[config.mk]
export PLATFORM = asap7
export DESIGN_NAME = acc_dispatch_unit
export DESIGN_NICKNAME = d
export VERILOG_FILES = /design/src/rtl/acc_dispatch_unit.sv
export SDC_FILE = /design/constraint.sdc
export NUM_CORES = 1
export LEC_CHECK = 0
export BUFFER_PORTS_ARGS = -buffer_cell BUFx2_ASAP7_75t_R
export CORE_AREA = 1 1 42.1 42.3
export CORNER = TC
export DETAILED_ROUTE_END_ITERATION = 6
export DIE_AREA = 0 0 43.1 43.3
export PLACE_DENSITY = 0.52
export SLEW_MARGIN = 20
export SYNTH_ARGS = -nofsm -noshare
export SYNTH_HDL_FRONTEND = slang
export SYNTH_SLANG_ARGS = --single-unit
[constraint.sdc]
# times in ps, capacitances in fF
create_clock -name clk -period 1390 [get_ports clk]
set_input_delay 139 -clock clk [delete_from_list [all_inputs] [get_ports clk]]
set_output_delay 139 -clock clk [all_outputs]
set_load 1 [all_outputs]
[src/rtl/acc_dispatch_unit.sv]
// Stamp-arbitrated dispatch of core requests onto N_ACC accumulators, each
// driving an external pipelined adder with result bypass on the return cycle.
module acc_dispatch_unit #(
    parameter int N_CORE   = 6,
    parameter int N_ACC    = 3,
    parameter int LATENCY  = 6,
    parameter int GC_WIDTH = 8,
    parameter int DW       = 32
) (
    input  logic                            clk,
    input  logic                            reset,
    input  logic [N_CORE*N_ACC-1:0]         req_valid,
    output logic [N_CORE*N_ACC-1:0]         req_ready,
    input  logic [N_CORE*N_ACC*DW-1:0]      req_data,
    input  logic [N_CORE*N_ACC*GC_WIDTH-1:0] req_stamp,
    input  logic                            order_max,
    input  logic [N_ACC-1:0]                acc_load,
    input  logic [N_ACC*DW-1:0]             acc_load_data,
    output logic [N_ACC-1:0]                add_valid,
    output logic [N_ACC*DW-1:0]             add_a,
    output logic [N_ACC*DW-1:0]             add_b,
    input  logic [N_ACC*DW-1:0]             add_result,
    output logic [N_ACC*DW-1:0]             acc_value,
    output logic [N_ACC-1:0]                acc_busy,
    output logic                            all_ready,
    output logic                            no_req
);

    localparam int CNTW = $clog2(LATENCY) + 1;
    localparam int CW   = (N_CORE > 1) ? $clog2(N_CORE) : 1;
    localparam logic [CNTW-1:0] CNT_LOAD = CNTW'(LATENCY);
    localparam logic [CNTW-1:0] CNT_ONE  = CNTW'(1);

    // count[a] == 1 marks the cycle whose add_result belongs to accumulator a.
    logic [CNTW-1:0]              count      [N_ACC];
    logic [DW-1:0]                acc_q      [N_ACC];
    logic signed [GC_WIDTH-1:0]   best_stamp [N_ACC];
    logic [CW-1:0]                win_core   [N_ACC];
    logic [N_ACC-1:0]             win_found;
    logic [N_ACC-1:0]             slot_open;
    logic [N_ACC-1:0]             dispatch;

    // Winner search: strict comparison keeps the lowest core index on ties.
    always_comb begin
        logic signed [GC_WIDTH-1:0] cand;
        logic                       better;
        cand   = '0;
        better = 1'b0;
        for (int a = 0; a < N_ACC; a++) begin
            win_found[a]  = 1'b0;
            win_core[a]   = '0;
            best_stamp[a] = '0;
            for (int c = 0; c < N_CORE; c++) begin
                if (req_valid[c*N_ACC+a]) begin
                    cand   = $signed(req_stamp[(c*N_ACC+a)*GC_WIDTH +: GC_WIDTH]);
                    better = order_max ? (cand > best_stamp[a]) : (cand < best_stamp[a]);
                    if (!win_found[a] || better) begin
                        win_found[a]  = 1'b1;
                        win_core[a]   = CW'(c);
                        best_stamp[a] = cand;
                    end
                end
            end
        end
    end

    // Handshake: a transfer to accumulator a happens in any cycle where
    // req_valid and req_ready are both high on the same bit; ready is offered
    // only to the current winner, never depends on its own ready, and is
    // withheld during reset, a load request, or while an older add is more
    // than one cycle from returning.
    always_comb begin
        req_ready = '0;
        for (int a = 0; a < N_ACC; a++) begin
            slot_open[a] = !reset && !acc_load[a] && (count[a] <= CNT_ONE);
            for (int c = 0; c < N_CORE; c++) begin
                if (slot_open[a] && win_found[a] && (win_core[a] == CW'(c)))
                    req_ready[c*N_ACC+a] = 1'b1;
            end
        end
    end

    always_comb begin
        for (int a = 0; a < N_ACC; a++) begin
            dispatch[a] = 1'b0;
            for (int c = 0; c < N_CORE; c++)
                dispatch[a] = dispatch[a] | (req_valid[c*N_ACC+a] & req_ready[c*N_ACC+a]);
        end
    end

    // Operand mux; a dispatch on the return cycle takes the fresh result.
    always_comb begin
        add_a = '0;
        add_b = '0;
        for (int a = 0; a < N_ACC; a++) begin
            add_a[a*DW +: DW] = (count[a] == CNT_ONE) ? add_result[a*DW +: DW] : acc_q[a];
            for (int c = 0; c < N_CORE; c++) begin
                if (win_core[a] == CW'(c))
                    add_b[a*DW +: DW] = req_data[(c*N_ACC+a)*DW +: DW];
            end
        end
    end

    assign add_valid = dispatch;

    always_ff @(posedge clk) begin
        for (int a = 0; a < N_ACC; a++) begin
            if (reset) begin
                count[a] <= '0;
                acc_q[a] <= '0;
            end else begin
                if (dispatch[a])
                    count[a] <= CNT_LOAD;
                else if (count[a] != '0)
                    count[a] <= count[a] - CNT_ONE;

                if (count[a] == CNT_ONE)
                    acc_q[a] <= add_result[a*DW +: DW];
                else if (acc_load[a] && (count[a] == '0))
                    acc_q[a] <= acc_load_data[a*DW +: DW];
            end
        end
    end

    always_comb begin
        all_ready = 1'b1;
        for (int a = 0; a < N_ACC; a++) begin
            acc_value[a*DW +: DW] = acc_q[a];
            acc_busy[a]           = (count[a] != '0);
            all_ready             = all_ready & (count[a] <= CNT_ONE);
        end
    end

    assign no_req = ~|req_valid;

endmodule

# Word-level counts from Yosys, hierarchy flattened
# Memories as Yosys holds them, arrays and structs flattened.
# Cells that the tools add are included.
# Widths: inputs -> output; s select.
# word_totals
ram_bits	108
regBits	0
elab_cells	378
n_memories	2
out_inout_bits	314
# mem_list
memory	words	width	rd	rd_clocked_by_memory_dff	write_ports	line	text
acc_q	3	32	3	0	3	36	logic [DW-1:0] acc_q [N_ACC];
count	3	4	3	0	3	35	logic [CNTW-1:0] count [N_ACC];
# classes
n_reduce_logical	75
muxes	200
n_lt_le_gt_ge	33
add_sub_neg	3
n_bitwise	47
n_eq_ne	18
# ops
cell	n
$mux 32	27
$mux 8	27
$gt 8x8->1	15
$lt 8x8->1	15
$mux 1	116
$mux 3	24
$logic_and 1x1->1	30
$or 1x1->1	27
$mux 4	6
$and 1x1->1	20
$logic_not 1->1	20
$eq 3x2->1 const B	6
$eq 3x3->1 const B	6
$reduce_or 18->1	1
$logic_or 1x1->1	15
$eq 4x1->1 const B	3
$le 4x1->1 const B	3
$logic_not 4->1	3
$reduce_bool 4->1	3
$sub 4x1->4 const B	3
$eq 3x1->1 const B	3
$logic_not 3->1	3

# Longest topological paths before layout
# Gate-level depths: netlist (run 1).
# depth
depth_word	40
ltp_mapped	40
mapped_depth_nobuf	31

# Worst setup path after synthesis (run 1)
# No wires, ideal clock.
# synth_path
path_kind	in2out
startpoint	input port req_stamp[45]
endpoint	output port req_ready[2]
path_slack_ps	-55.4
arrival_time_ps	1306.4
required_time_ps	1251.0
stages	38
path_cell_list	BUFx6f -> XNOR2x1 -> AND4x1 -> AO221x1 -> AND4x1 -> AOI211x1 -> OA21x2 -> BUFx3 -> AO21x1 -> OA211x2 -> OR4x1 -> AO32x1 -> OA21x2 -> BUFx4f -> OR4x1 -> OA211x2 -> AO21x1 -> OR4x1 -> [2 not listed] -> OA211x2 -> AO21x1 -> XNOR2x1 -> OR5x1 -> OA211x2 -> AO221x1 -> BUFx3 -> AO32x1 -> OA221x2 -> OR4x1 -> NAND3x1 -> AO211x2 -> AO221x1 -> BUFx3 -> AND2x4 -> AND3x1 -> BUFx3 -> AND3x2
# synth_via
elab_chain_len	28
# synth_rtl
item	line	text
start: declaration	15	input logic [N_CORE*N_ACC*GC_WIDTH-1:0] req_stamp,
$lt 8x8->1 or $gt 8x8->1 (tied branches)	56	better = order_max ? (cand > best_stamp[a]) : (cand < best_stamp[a]);
$mux 1	56	
$logic_or 1x1->1	57	if (!win_found[a] || better) begin
$mux 8	57	
$mux 8	54	if (req_valid[c*N_ACC+a]) begin
$lt 8x8->1 or $gt 8x8->1 (tied branches)	56	
$mux 1	56	
$logic_or 1x1->1	57	
[12 not listed]	n/a	
$lt 8x8->1 or $gt 8x8->1 (tied branches)	56	
$mux 1	56	
$logic_or 1x1->1	57	
$mux 3 or $mux 1 (tied branches)	57	
$mux 3 or $mux 1 (tied branches)	54	
$logic_not 3->1 or $logic_and 1x1->1 (tied branches)	77	if (slot_open[a] && win_found[a] && (win_core[a] == CW'(c)))
$logic_and 1x1->1 (*)	77	
$mux 1 (*)	77	
end: declaration	13	output logic [N_CORE*N_ACC-1:0] req_ready,
# Mark *: on every way between the ends. The rest lies on a longest branch, timed or not.

# Worst setup path after layout (run 1)
# layout_path
startpoint	input port req_stamp[13]
endpoint	output port add_b[53]
# layout_via
elab_chain_len	33
# layout_rtl
item	line	text
$mux 8 (*)	54	
$lt 8x8->1 or $gt 8x8->1 (tied branches)	56	
$mux 1	56	
$logic_or 1x1->1	57	
$mux 8	57	
$mux 8	54	
$lt 8x8->1 or $gt 8x8->1 (tied branches)	56	
$mux 1	56	
[13 not listed]	n/a	
$lt 8x8->1 or $gt 8x8->1 (tied branches)	56	
$mux 1	56	
$logic_or 1x1->1	57	
$mux 3	57	
$mux 3 (*)	54	
$logic_not 3->1	98	if (win_core[a] == CW'(c))
$mux 32 (5 in series)	98	
$mux 32 (*)	98	
end: declaration	21	output logic [N_ACC*DW-1:0] add_b,
# Marks and branches as above.

==> flow_metrics.py, run 1 <==
metrics = {
    "outcome": {
        "status": "complete, but fails checks",
        "violations": "setup timing",
    },
    "logic_synthesis": {
        "synth_comb_area_leader": "compound AO/OA/AOI/OAI gates",
        "synth_area_um2": 293,
        "syn-num-nets": 3712,
        "synth_common_cells": "AO21x1 (344), AND3x1 (274), INVx1 (240)",
        "ys_seq_elements": 108,
        "synthSimpleGateAreaFrac_pct": 35.1,
        "synth.most_common_cell": "AO21x1",
        "ys_async_sr_fraction_pct": 0,
        "synth_area_leader_cell": "DFFHQNx1",
        "yosysWarnings": 1,
        "synth-compound-area-share_pct": 41.9,
        "syn_inst": 2776,
        "synth_top_area_share_pct": 10.7,
        "synth_area_per_cell_um2": 0.106,
        "yosys.cell_types.count": 48,
        "synthFlopType": "DFFHQNx1",
        "synthAdderAreaFrac_pct": 0.761,
        "ys_seq_area_share_pct": 10.7,
        "ys_top_cells_by_area": "DFFHQNx1 (11%), AO21x1 (10%), AND3x1 (8.2%)",
        "synthXorXnorAreaFrac_pct": 1.76,
    },
    "clocking": {
        "cts_max_level": 3,
        "cts_tree": "done",
        "clk_pin_slew_ps": 25,
        "cts_sinks": 108,
        "clockBufferDepth": 2,
        "root_buffer": "BUFx8",
        "cts_buffers": 9,
        "clkLatencyLatePin_ps": 62,
        "hold_buffers": 0,
    },
    "route": {
        "drt_pass1_iterations": 5,
        "drc_errors": 0,
        "ant_nets": 0,
        "wire_per_inst_um": 4.06,
        "via_per_inst": 8.11,
        "vias": 37964,
        "m3_length_um": 7000,
        "wl_m4_um": 3650,
        "m2_length_um": 6450,
        "dr.first_iter.drc_count": 1057,
        "wl_um": 19000,
    },
    "sta": {
        "rsz0062_at_grt": "yes",
        "slew-limit-headroom_pct": 15.5,
        "drv_slew": 0,
        "clock_skew_ps": 5.10,
        "hold_violations": 0,
        "fmax_mhz": 680,
        "fin_crit_sh_pct": 106,
        "worst_pin_slew_ps": 270,
        "setup_viol": 113,
        "min_period_ps": 1470,
        "finalWorstSetupSlack_ps": -80.2,
    },
    "setup_path": {
        "r2r_setup_slack_ps": 941,
        "r2r_cells": 7,
        "worstSetupStartpointType": "input pin",
        "timing.rr.start": "count[2][1]",
        "cpPeakStageDelay_ps": 47,
        "cp-end-kind": "output pin",
        "path_max_fanout": 7,
        "cp_slowest_cell": "OR4x1",
        "arrival_ps": 1331,
        "criticalPathCategory": "input pin to output pin",
        "critPathMostFrequentCell": "OR4x1",
        "reg2reg_to": "acc_q[2][6]",
        "worstPathRequired_ps": 1251,
    },
    "placed_design": {
        "dp_hpwl_um": 16000,
        "preCtsSetupSlack_ps": -86.8,
        "portBuffers": 1249,
        "place_congestion": 0.685,
        "post_dp_cell_area_um2": 416,
    },
    "final_layout": {
        "design_area_um2": 440,
        "fin_nets": 5230,
        "diodes": 0,
        "area_growth_syn_to_layout_pct": 50.1,
        "drive_above_1_share_pct": 55.6,
    },
    "grt": {
        "grt_use_total_pct": 11.4,
        "globalRouteOverflowTotal": 0,
        "grt_max_degree": 67,
        "grt_pass1_wl_um": 24600,
        "first_global_vias": 33064,
    },
    "floorplan": {
        "dieArea_mm2": 0.00187,
        "core_area_mm2": 0.00168,
        "initial_core_util_pct": 17.4,
        "dieHeight_um": 43.3,
        "row_count": 152,
        "ios": 1250,
        "die_w_um": 43.1,
    },
    "job": {
        "maxCapViolations": 0,
    },
    "power": {
        "ir_drop_v": 0.000978,
        "power.leakage_uw": 0.398,
        "p_per_area_mw_per_mm2": 2650,
    },
    "hold_path": {
        "min_delay_worst_endpoint": "acc_q[0][29]",
        "hold_class": "flop to flop",
        "min_path_cells": 1,
        "min_from": "acc_q[0][29]",
    },
}
==> worst max path at each step <==
stage,startpoint,end,slack [ps],cells after the start
finish,req_stamp[13],add_b[53],-80,39
global route,req_stamp[16],add_b[79],-98,37
CTS,req_stamp[35],add_b[53],-67,38
detailed placement,req_valid[0],add_b[3],-87,38
global placement,req_valid[0],add_b[3],-84,38
floorplan,req_stamp[45],add_b[85],-26,37
==> critical path, delay by kind of cell <==
kind	cells	cell delay, ps
xor gates and xnor gates	1	26
adders and majority gates	1	29
and+or+nand+nor	13	406
AOI/OAI and AO/OA	16	524
buffers and inverters	8	193
==> registers in the layout (all words and copies together), names as in the netlist <==
signal / flops
acc_q: 96
count: 12
==> final cells by class <==
cell class | instances | area [um2]
Sequential cell | 108 | 31.5
Tap cell | 381 | 11.1
Inverter | 242 | 10.8
Timing Repair Buffer | 1724 | 144
Multi-Input combinational cell | 2209 | 239
Fill cell | 8057 | 1240
Clock inverter | 7 | 1.63
Clock buffer | 9 | 1.57
==> power by group <==
group	leakage (uW)	total, uW	switching [uW]	internal, uW
combinational	0.371	916	436	479
clock	0.00337	68.2	41.6	26.6
sequential	0.0242	181	30.0	151
==> per-stage QoR <==
step / total power, uW / instances / util, % / setup TNS [ps] / hold slack, ps
after floorplan: 713 / 2776 / - / -1016 / 56.8
after global placement: 1020 / 4564 / 24.7 / -6940 / 58.5
after detailed placement: 1020 / 4566 / 24.7 / -7731 / 59.5
after CTS: 1160 / 4663 / 25.9 / -4933 / 59.4
after global routing: 1210 / 4680 / 26.1 / -9102 / 61.0
final: 1170 / 4680 / 26.1 / -6018 / 58.8
==> cells by family (layout without fill, tap and decap cells) <==
logic type                 after synthesis  in the layout
AOI/OAI and AO/OA                     1016           1020
xor gates and xnor gates                32             32
adders and majority gates               17             17
buffers and inverters                  476           1982
DFF                                    108            108
and+or+nand+nor                       1127           1140
==> placed cells by master (no fill, tap or decap), types with 14 or more instances in the layout <==
cell         n
OA31x2      19
OAI21x1     65
INVx1      234
OR4x1       39
AO32x1      66
AND3x4      14
NAND2x1    114
MAJx2       17
OR3x1      142
AOI21x1     33
BUFx6f     102
AO221x1    141
AND4x1      57
AO222x2     32
NOR2x1     191
OA211x2     69
AO211x2     21
OR5x1       15
OA21x2     115
BUFx2     1131
NAND3x1     15
OR2x2      112
XNOR2x2     20
AO21x1     330
BUFx3      461
AND2x2     110
DFFHQNx1   108
AND3x1     267
AOI211x1    20
AO21x2      14
BUFx12f     21
==> timing repair <==
| item | 4_1_cts | 5_1_grt |
|---|---|---|
| gates resized for setup | 303 | 48 |
| setup buffers | 43 | 15 |
| cloned | 38 | 3 |
| pin swaps | 137 | 49 |
| setup endpoints to repair | 114 | 114 |
==> routing by layer <==
layer / vias to the layer above / global-route usage, % / part of all wire (%)
M7: - / 0 / 0
M6: 2 / 0.428 / 0.64
M5: 71 / 5.83 / 9.4
M4: 895 / 8.81 / 19
M3: 3767 / 18.3 / 37
M2: 19769 / 23.9 / 34
M1: 13460 / - / -
(Power assumes the default switching activity.)
==> run 2, diff against run 1 <==
--- a/config.mk
+++ b/config.mk
@@ -10,7 +10,8 @@
 export CORNER = TC
 export DETAILED_ROUTE_END_ITERATION = 6
 export DIE_AREA = 0 0 43.1 43.3
-export PLACE_DENSITY = 0.52
+export PLACE_DENSITY = 0.5
+export REMOVE_ABC_BUFFERS = 1
 export SLEW_MARGIN = 20
 export SYNTH_ARGS = -nofsm -noshare
 export SYNTH_HDL_FRONTEND = slang
==> constraint.sdc (replaced) <==
# times in ps, capacitances in fF
create_clock -name clk -period 1840 [get_ports clk]
set_input_delay 184 -clock clk [delete_from_list [all_inputs] [get_ports clk]]
set_output_delay 184 -clock clk [all_outputs]
set_load 1 [all_outputs]
==> run 2 against run 1 <==
The run now ends clean. First-iteration DRC count grew 9.9%. Die area is the same. Critical path depth shrank 4. Via count shrank 9.7%. Clock skew grew 2.0 ps. Critical endpoint is now add_b[68]. Power shrank 34%.
==> flow_metrics.py, run 2 (synthesized netlist as in run 1, its figures left out) <==
metrics = {
    "outcome": {
        "status": "completed",
    },
    "final_layout": {
        "stdcell_count": 4230,
        "drive_above_1_share_pct": 49.2,
        "largest_reg_flops": 96,
        "largest-register": "acc_q",
        "layout_common_cells": "BUFx2 (1249), AO21x1 (343), AND3x1 (271)",
        "area_growth_syn_to_layout_pct": 31.2,
        "fin_nets": 4780,
        "n_fill_cell": 7787,
        "top_regs": "acc_q: 96 flops, count: 12 flops",
        "layout.cells.most_common": "BUFx2",
        "diodes": 0,
        "utilization_pct": 22.9,
    },
    "route": {
        "dr.first_iter.drc_count": 1162,
        "via_per_inst": 8.11,
        "drt_pass1_iterations": 4,
        "vias": 34299,
        "wl_um": 15900,
        "drc_errors": 0,
        "ant_nets": 0,
        "wire_per_inst_um": 3.75,
    },
    "clocking": {
        "cts_max_level": 3,
        "root_buffer": "BUFx8",
        "clockBufferDepth": 2,
        "clk_pin_slew_ps": 23,
        "clkLatencyLatePin_ps": 65,
        "cts_buffers": 9,
        "cts_tree": "done",
        "cts_sinks": 108,
        "hold_buffers": 0,
    },
    "floorplan": {
        "dieHeight_um": 43.3,
        "dieArea_mm2": 0.00187,
        "core_area_mm2": 0.00168,
        "die_w_um": 43.1,
        "initial_core_util_pct": 17.4,
        "row_count": 152,
        "ios": 1250,
    },
    "grt": {
        "grt_pass1_wl_um": 21100,
        "top_usage_layer": "M2",
        "grt_use_m4_pct": 6.49,
        "grtUsagem3_pct": 16.0,
        "grt_max_degree": 65,
        "grt_use_total_pct": 9.48,
        "globalRouteOverflowTotal": 0,
        "use_m2_pct": 20.1,
        "first_global_vias": 30798,
    },
    "sta": {
        "whs_ps": 58.8,
        "finalSetupTns_ps": 0,
        "hold_violations": 0,
        "worst_pin_slew_ps": 243,
        "rsz0062_at_grt": "no",
        "slew-limit-headroom_pct": 24.0,
        "min_period_ps": 1786,
        "fin_crit_sh_pct": 97.0,
        "clock_skew_ps": 7.09,
        "setup_viol": 0,
        "fmax_mhz": 560,
        "drv_slew": 0,
    },
    "placed_design": {
        "dp_cells": 4211,
        "portBuffers": 1249,
        "place_congestion": 0.657,
        "dp_hpwl_um": 13600,
    },
    "setup_path": {
        "worstSetupStartpointType": "input pin",
        "path_max_fanout": 35,
        "arrival_ps": 1602,
        "criticalPathCategory": "input pin to output pin",
        "critPathMostFrequentCell": "AO221x1",
        "cp_slowest_cell": "AO221x1",
        "r2r_cells": 6,
        "cp-end-kind": "output pin",
        "cpPeakStageDelay_ps": 64,
        "worstPathRequired_ps": 1656,
    },
    "power": {
        "p_per_area_mw_per_mm2": 1990,
        "ir_drop_v": 0.000765,
        "power.leakage_uw": 0.316,
        "total_power_uw": 766,
    },
    "hold_path": {
        "hold_class": "flop to flop",
        "min_path_cells": 1,
    },
    "job": {
        "maxCapViolations": 0,
    },
}
==> run 2: cell count changes in the layout (fill, tap and decap cells not counted), moves of 6 or more <==
cell and delta:
BUFx3 -426, BUFx2 +118, BUFx6f -95, BUFx12f -21
AND3x4 -14, AO21x1 +13, AO21x2 -13, AND2x4 -11
AND2x2 +10, BUFx4f -8, NAND2x1 +8, NAND2x2 -8
INVx1 +6
==> run 2: critical path, delay by kind of cell <==
family | cells | cell delay (ps)
xor+xnor | 1 | 32
buf+inv | 4 | 149
simple gates | 9 | 415
compound gates | 21 | 791
==> run 2: layout make-up <==
| type | count | area, um2 | share of cell area (%) |
|---|---|---|---|
| clock buffer | 11 | 2.22 | 0.576 |
| tap | 381 | 11.1 | 2.89 |
| clock inverter | 5 | 0.962 | 0.250 |
| sequential | 108 | 31.5 | 8.18 |
| multi-input combinational | 2192 | 233 | 60.6 |
| timing repair buffer | 1291 | 95.1 | 24.7 |
| inverter | 242 | 10.6 | 2.76 |
==> run 2: path summary, 6_finish.rpt <==
check / startpoint / to / slack (ps)
worst min register to register: acc_q[0][29] / acc_q[0][29] / 59
worst max-delay path: req_valid[2] / add_b[68] / 54
worst min-delay path: acc_q[0][29] / acc_q[0][29] / 59
worst max register to register: count[1][1] / acc_q[1][12] / 1461
==> run 2: per-layer routing <==
metal	vias to the layer above	wire length, um
M7	-	0
M2	17875	5540
M1	12530	-
M6	0	4
M5	12	1460
M4	846	2670
M3	3036	6180
==> run 2: per-stage QoR <==
step	setup WS, ps	instance area (um2)
finish	54.4	385
global route	13.4	385
CTS	14.5	384
detailed placement	13.9	381
global placement	29.9	381
floorplan	-121	275
==> run 2: what timing repair did <==
| action | CTS | global route |
|---|---|---|
| endpoints found under the setup margin | 0 | 76 |
| setup buffers | 0 | 1 |
| resized for setup | 0 | 6 |
==> run 2: report_power, final <==
group	switching, uW	internal, uW
sequential	22.5	114
combinational	287	286
clock	28.9	26.4
total	339	426
==> run 3, diff against run 2 <==
--- a/config.mk
+++ b/config.mk
@@ -11,7 +11,6 @@
 export DETAILED_ROUTE_END_ITERATION = 6
 export DIE_AREA = 0 0 43.1 43.3
 export PLACE_DENSITY = 0.5
-export REMOVE_ABC_BUFFERS = 1
 export SLEW_MARGIN = 20
 export SYNTH_ARGS = -nofsm -noshare
 export SYNTH_HDL_FRONTEND = slang
==> run 3 against run 2 <==
Count of clock-buffer cells in the layout shrank 1. Sequential cell count did not move. First-iteration DRC count fell by 11%. Non-clock buffer count fell by 2. Clock power is 8.1% lower. Critical path depth unchanged. Highest routed layer unchanged.
==> flow_metrics.py, run 3 (synthesized netlist as in run 1, its figures left out) <==
metrics = {
    "outcome": {
        "status": "completed",
    },
    "sta": {
        "rsz0062_at_grt": "no",
        "min_period_ps": 1800,
        "finalSetupTns_ps": 0,
        "fin_crit_sh_pct": 97.8,
        "finalWorstSetupSlack_ps": 40.3,
        "drv_slew": 0,
        "setup_viol": 0,
        "hold_violations": 0,
        "clock_skew_ps": 4.11,
        "slew-limit-headroom_pct": 24.0,
        "worst_pin_slew_ps": 243,
        "fmax_mhz": 556,
    },
    "power": {
        "switching_share_pct": 46.1,
        "p_per_area_mw_per_mm2": 2030,
        "ir_drop_v": 0.000870,
        "power_frac_clock_pct": 6.5,
        "total_power_uw": 780,
        "comb_power_share_pct": 75.8,
        "seqPwrFrac_pct": 17.6,
        "power.leakage_uw": 0.314,
        "p_int_uw": 420,
        "power.switching_uw": 359,
    },
    "setup_path": {
        "worstPathRequired_ps": 1656,
        "worstSetupStartpointType": "input pin",
        "path_max_fanout": 37,
        "cp-end-kind": "output pin",
        "criticalPathCategory": "input pin to output pin",
        "arrival_ps": 1616,
        "cpPeakStageDelay_ps": 69,
        "cp_slowest_cell": "OR4x1",
    },
    "route": {
        "dr.first_iter.drc_count": 1034,
        "vias": 35889,
        "drt_pass1_iterations": 5,
        "drc_errors": 0,
        "wl_m4_um": 3280,
        "wl_um": 18400,
        "m3_length_um": 7120,
        "via_per_inst": 8.49,
        "top_layer_used": "M6",
        "wire_per_inst_um": 4.36,
        "ant_nets": 0,
        "m2_length_um": 6380,
    },
    "grt": {
        "first_global_vias": 30808,
        "grt_pass1_wl_um": 23800,
        "grt_use_total_pct": 11.1,
        "globalRouteOverflowTotal": 0,
        "grt_max_degree": 67,
    },
    "floorplan": {
        "dieHeight_um": 43.3,
        "core_area_mm2": 0.00168,
        "initial_core_util_pct": 17.4,
        "dieArea_mm2": 0.00187,
        "row_count": 152,
        "die_w_um": 43.1,
        "ios": 1250,
    },
    "clocking": {
        "root_buffer": "BUFx8",
        "clk_pin_slew_ps": 22,
        "cts_sinks": 108,
        "cts_buffers": 9,
        "cts_max_level": 3,
        "clockBufferDepth": 2,
        "clkLatencyLatePin_ps": 61,
        "cts_tree": "done",
        "cts_setup_buffers": 0,
        "hold_buffers": 0,
    },
    "placed_design": {
        "dp_hpwl_um": 16100,
        "preCtsSetupSlack_ps": 12.4,
        "place_congestion": 0.664,
        "dp_cells": 4210,
        "post_dp_cell_area_um2": 381,
        "portBuffers": 1249,
    },
    "hold_path": {
        "hold_class": "flop to flop",
    },
    "final_layout": {
        "diodes": 0,
        "layout.cells.most_common": "BUFx2",
        "design_area_um2": 384,
        "stdcell_count": 4228,
        "area_growth_syn_to_layout_pct": 31.1,
        "fin_nets": 4778,
        "n_fill_cell": 8029,
        "drive_above_1_share_pct": 49.2,
        "multiInputGateArea_um2": 233,
        "regArea_um2": 31.5,
        "top_regs": "acc_q: 96 flops, count: 12 flops",
        "largest-register": "acc_q",
        "layout_common_cells": "BUFx2 (1249), AO21x1 (343), AND3x1 (271)",
        "largest_reg_flops": 96,
    },
    "job": {
        "maxCapViolations": 0,
    },
}
## run 3: cell count changes in the layout (fill, tap and decap cells not counted), sizes merged
cell and delta:
BUF -3, CKINVDC +1
## run 3: path summary, 6_finish.rpt
kind                  endpoint  depth (start not counted)  slack [ps]          from
setup reg to reg  acc_q[2][19]                          7        1406   count[2][1]
hold reg to reg    count[2][3]                          2          62   count[2][3]
setup / recovery     add_b[40]                         35          40  req_valid[1]
hold / removal     count[2][3]                          2          62   count[2][3]
## run 3: critical path, delay by kind of cell
kind / cells / cell delay, ps
and+or+nand+nor: 11 / 466
AOI/OAI and AO/OA: 20 / 776
buffers and inverters: 4 / 153
## run 3: repair_timing
action,in CTS,in global routing
resized for setup,0,7
endpoints found under the hold margin,0,0
endpoints found under the setup margin,0,73
## run 3: layer usage
| metal | global-route usage [%] | vias to the layer above |
|---|---|---|
| M6 | 0.0856 | 0 |
| M1 | - | 12524 |
| M3 | 18.5 | 3596 |
| M7 | 0 | - |
| M5 | 5.29 | 10 |
| M4 | 7.62 | 837 |
| M2 | 23.6 | 18922 |
## run 3: layout make-up
type | instances | area share [%]
inverters | 242 | 2.76
clock buffers | 10 | 0.440
well taps | 381 | 2.89
repair buffers | 1289 | 24.6
multi-input cells | 2192 | 60.7
clock inverters | 6 | 0.349
flip-flops and latches | 108 | 8.19
## run 3: per-stage QoR
step,util (%),hold WS (ps)
3_5_place_dp,22.6,60.7
4_1_cts,22.8,61.4
6_report,22.8,61.6
5_1_grt,22.8,64.1
3_3_place_gp,22.6,60.3
2_1_floorplan,-,56.8
## run 3: power by group through the flow
stage | logic, uW | clock network [uW] | registers (uW)
2_1_floorplan | 396 | 0 | 137
3_3_place_gp | 589 | 0 | 140
3_5_place_dp | 589 | 0 | 141
4_1_cts | 591 | 51.6 | 137
5_1_grt | 616 | 53.5 | 139
6_report | 592 | 50.9 | 137
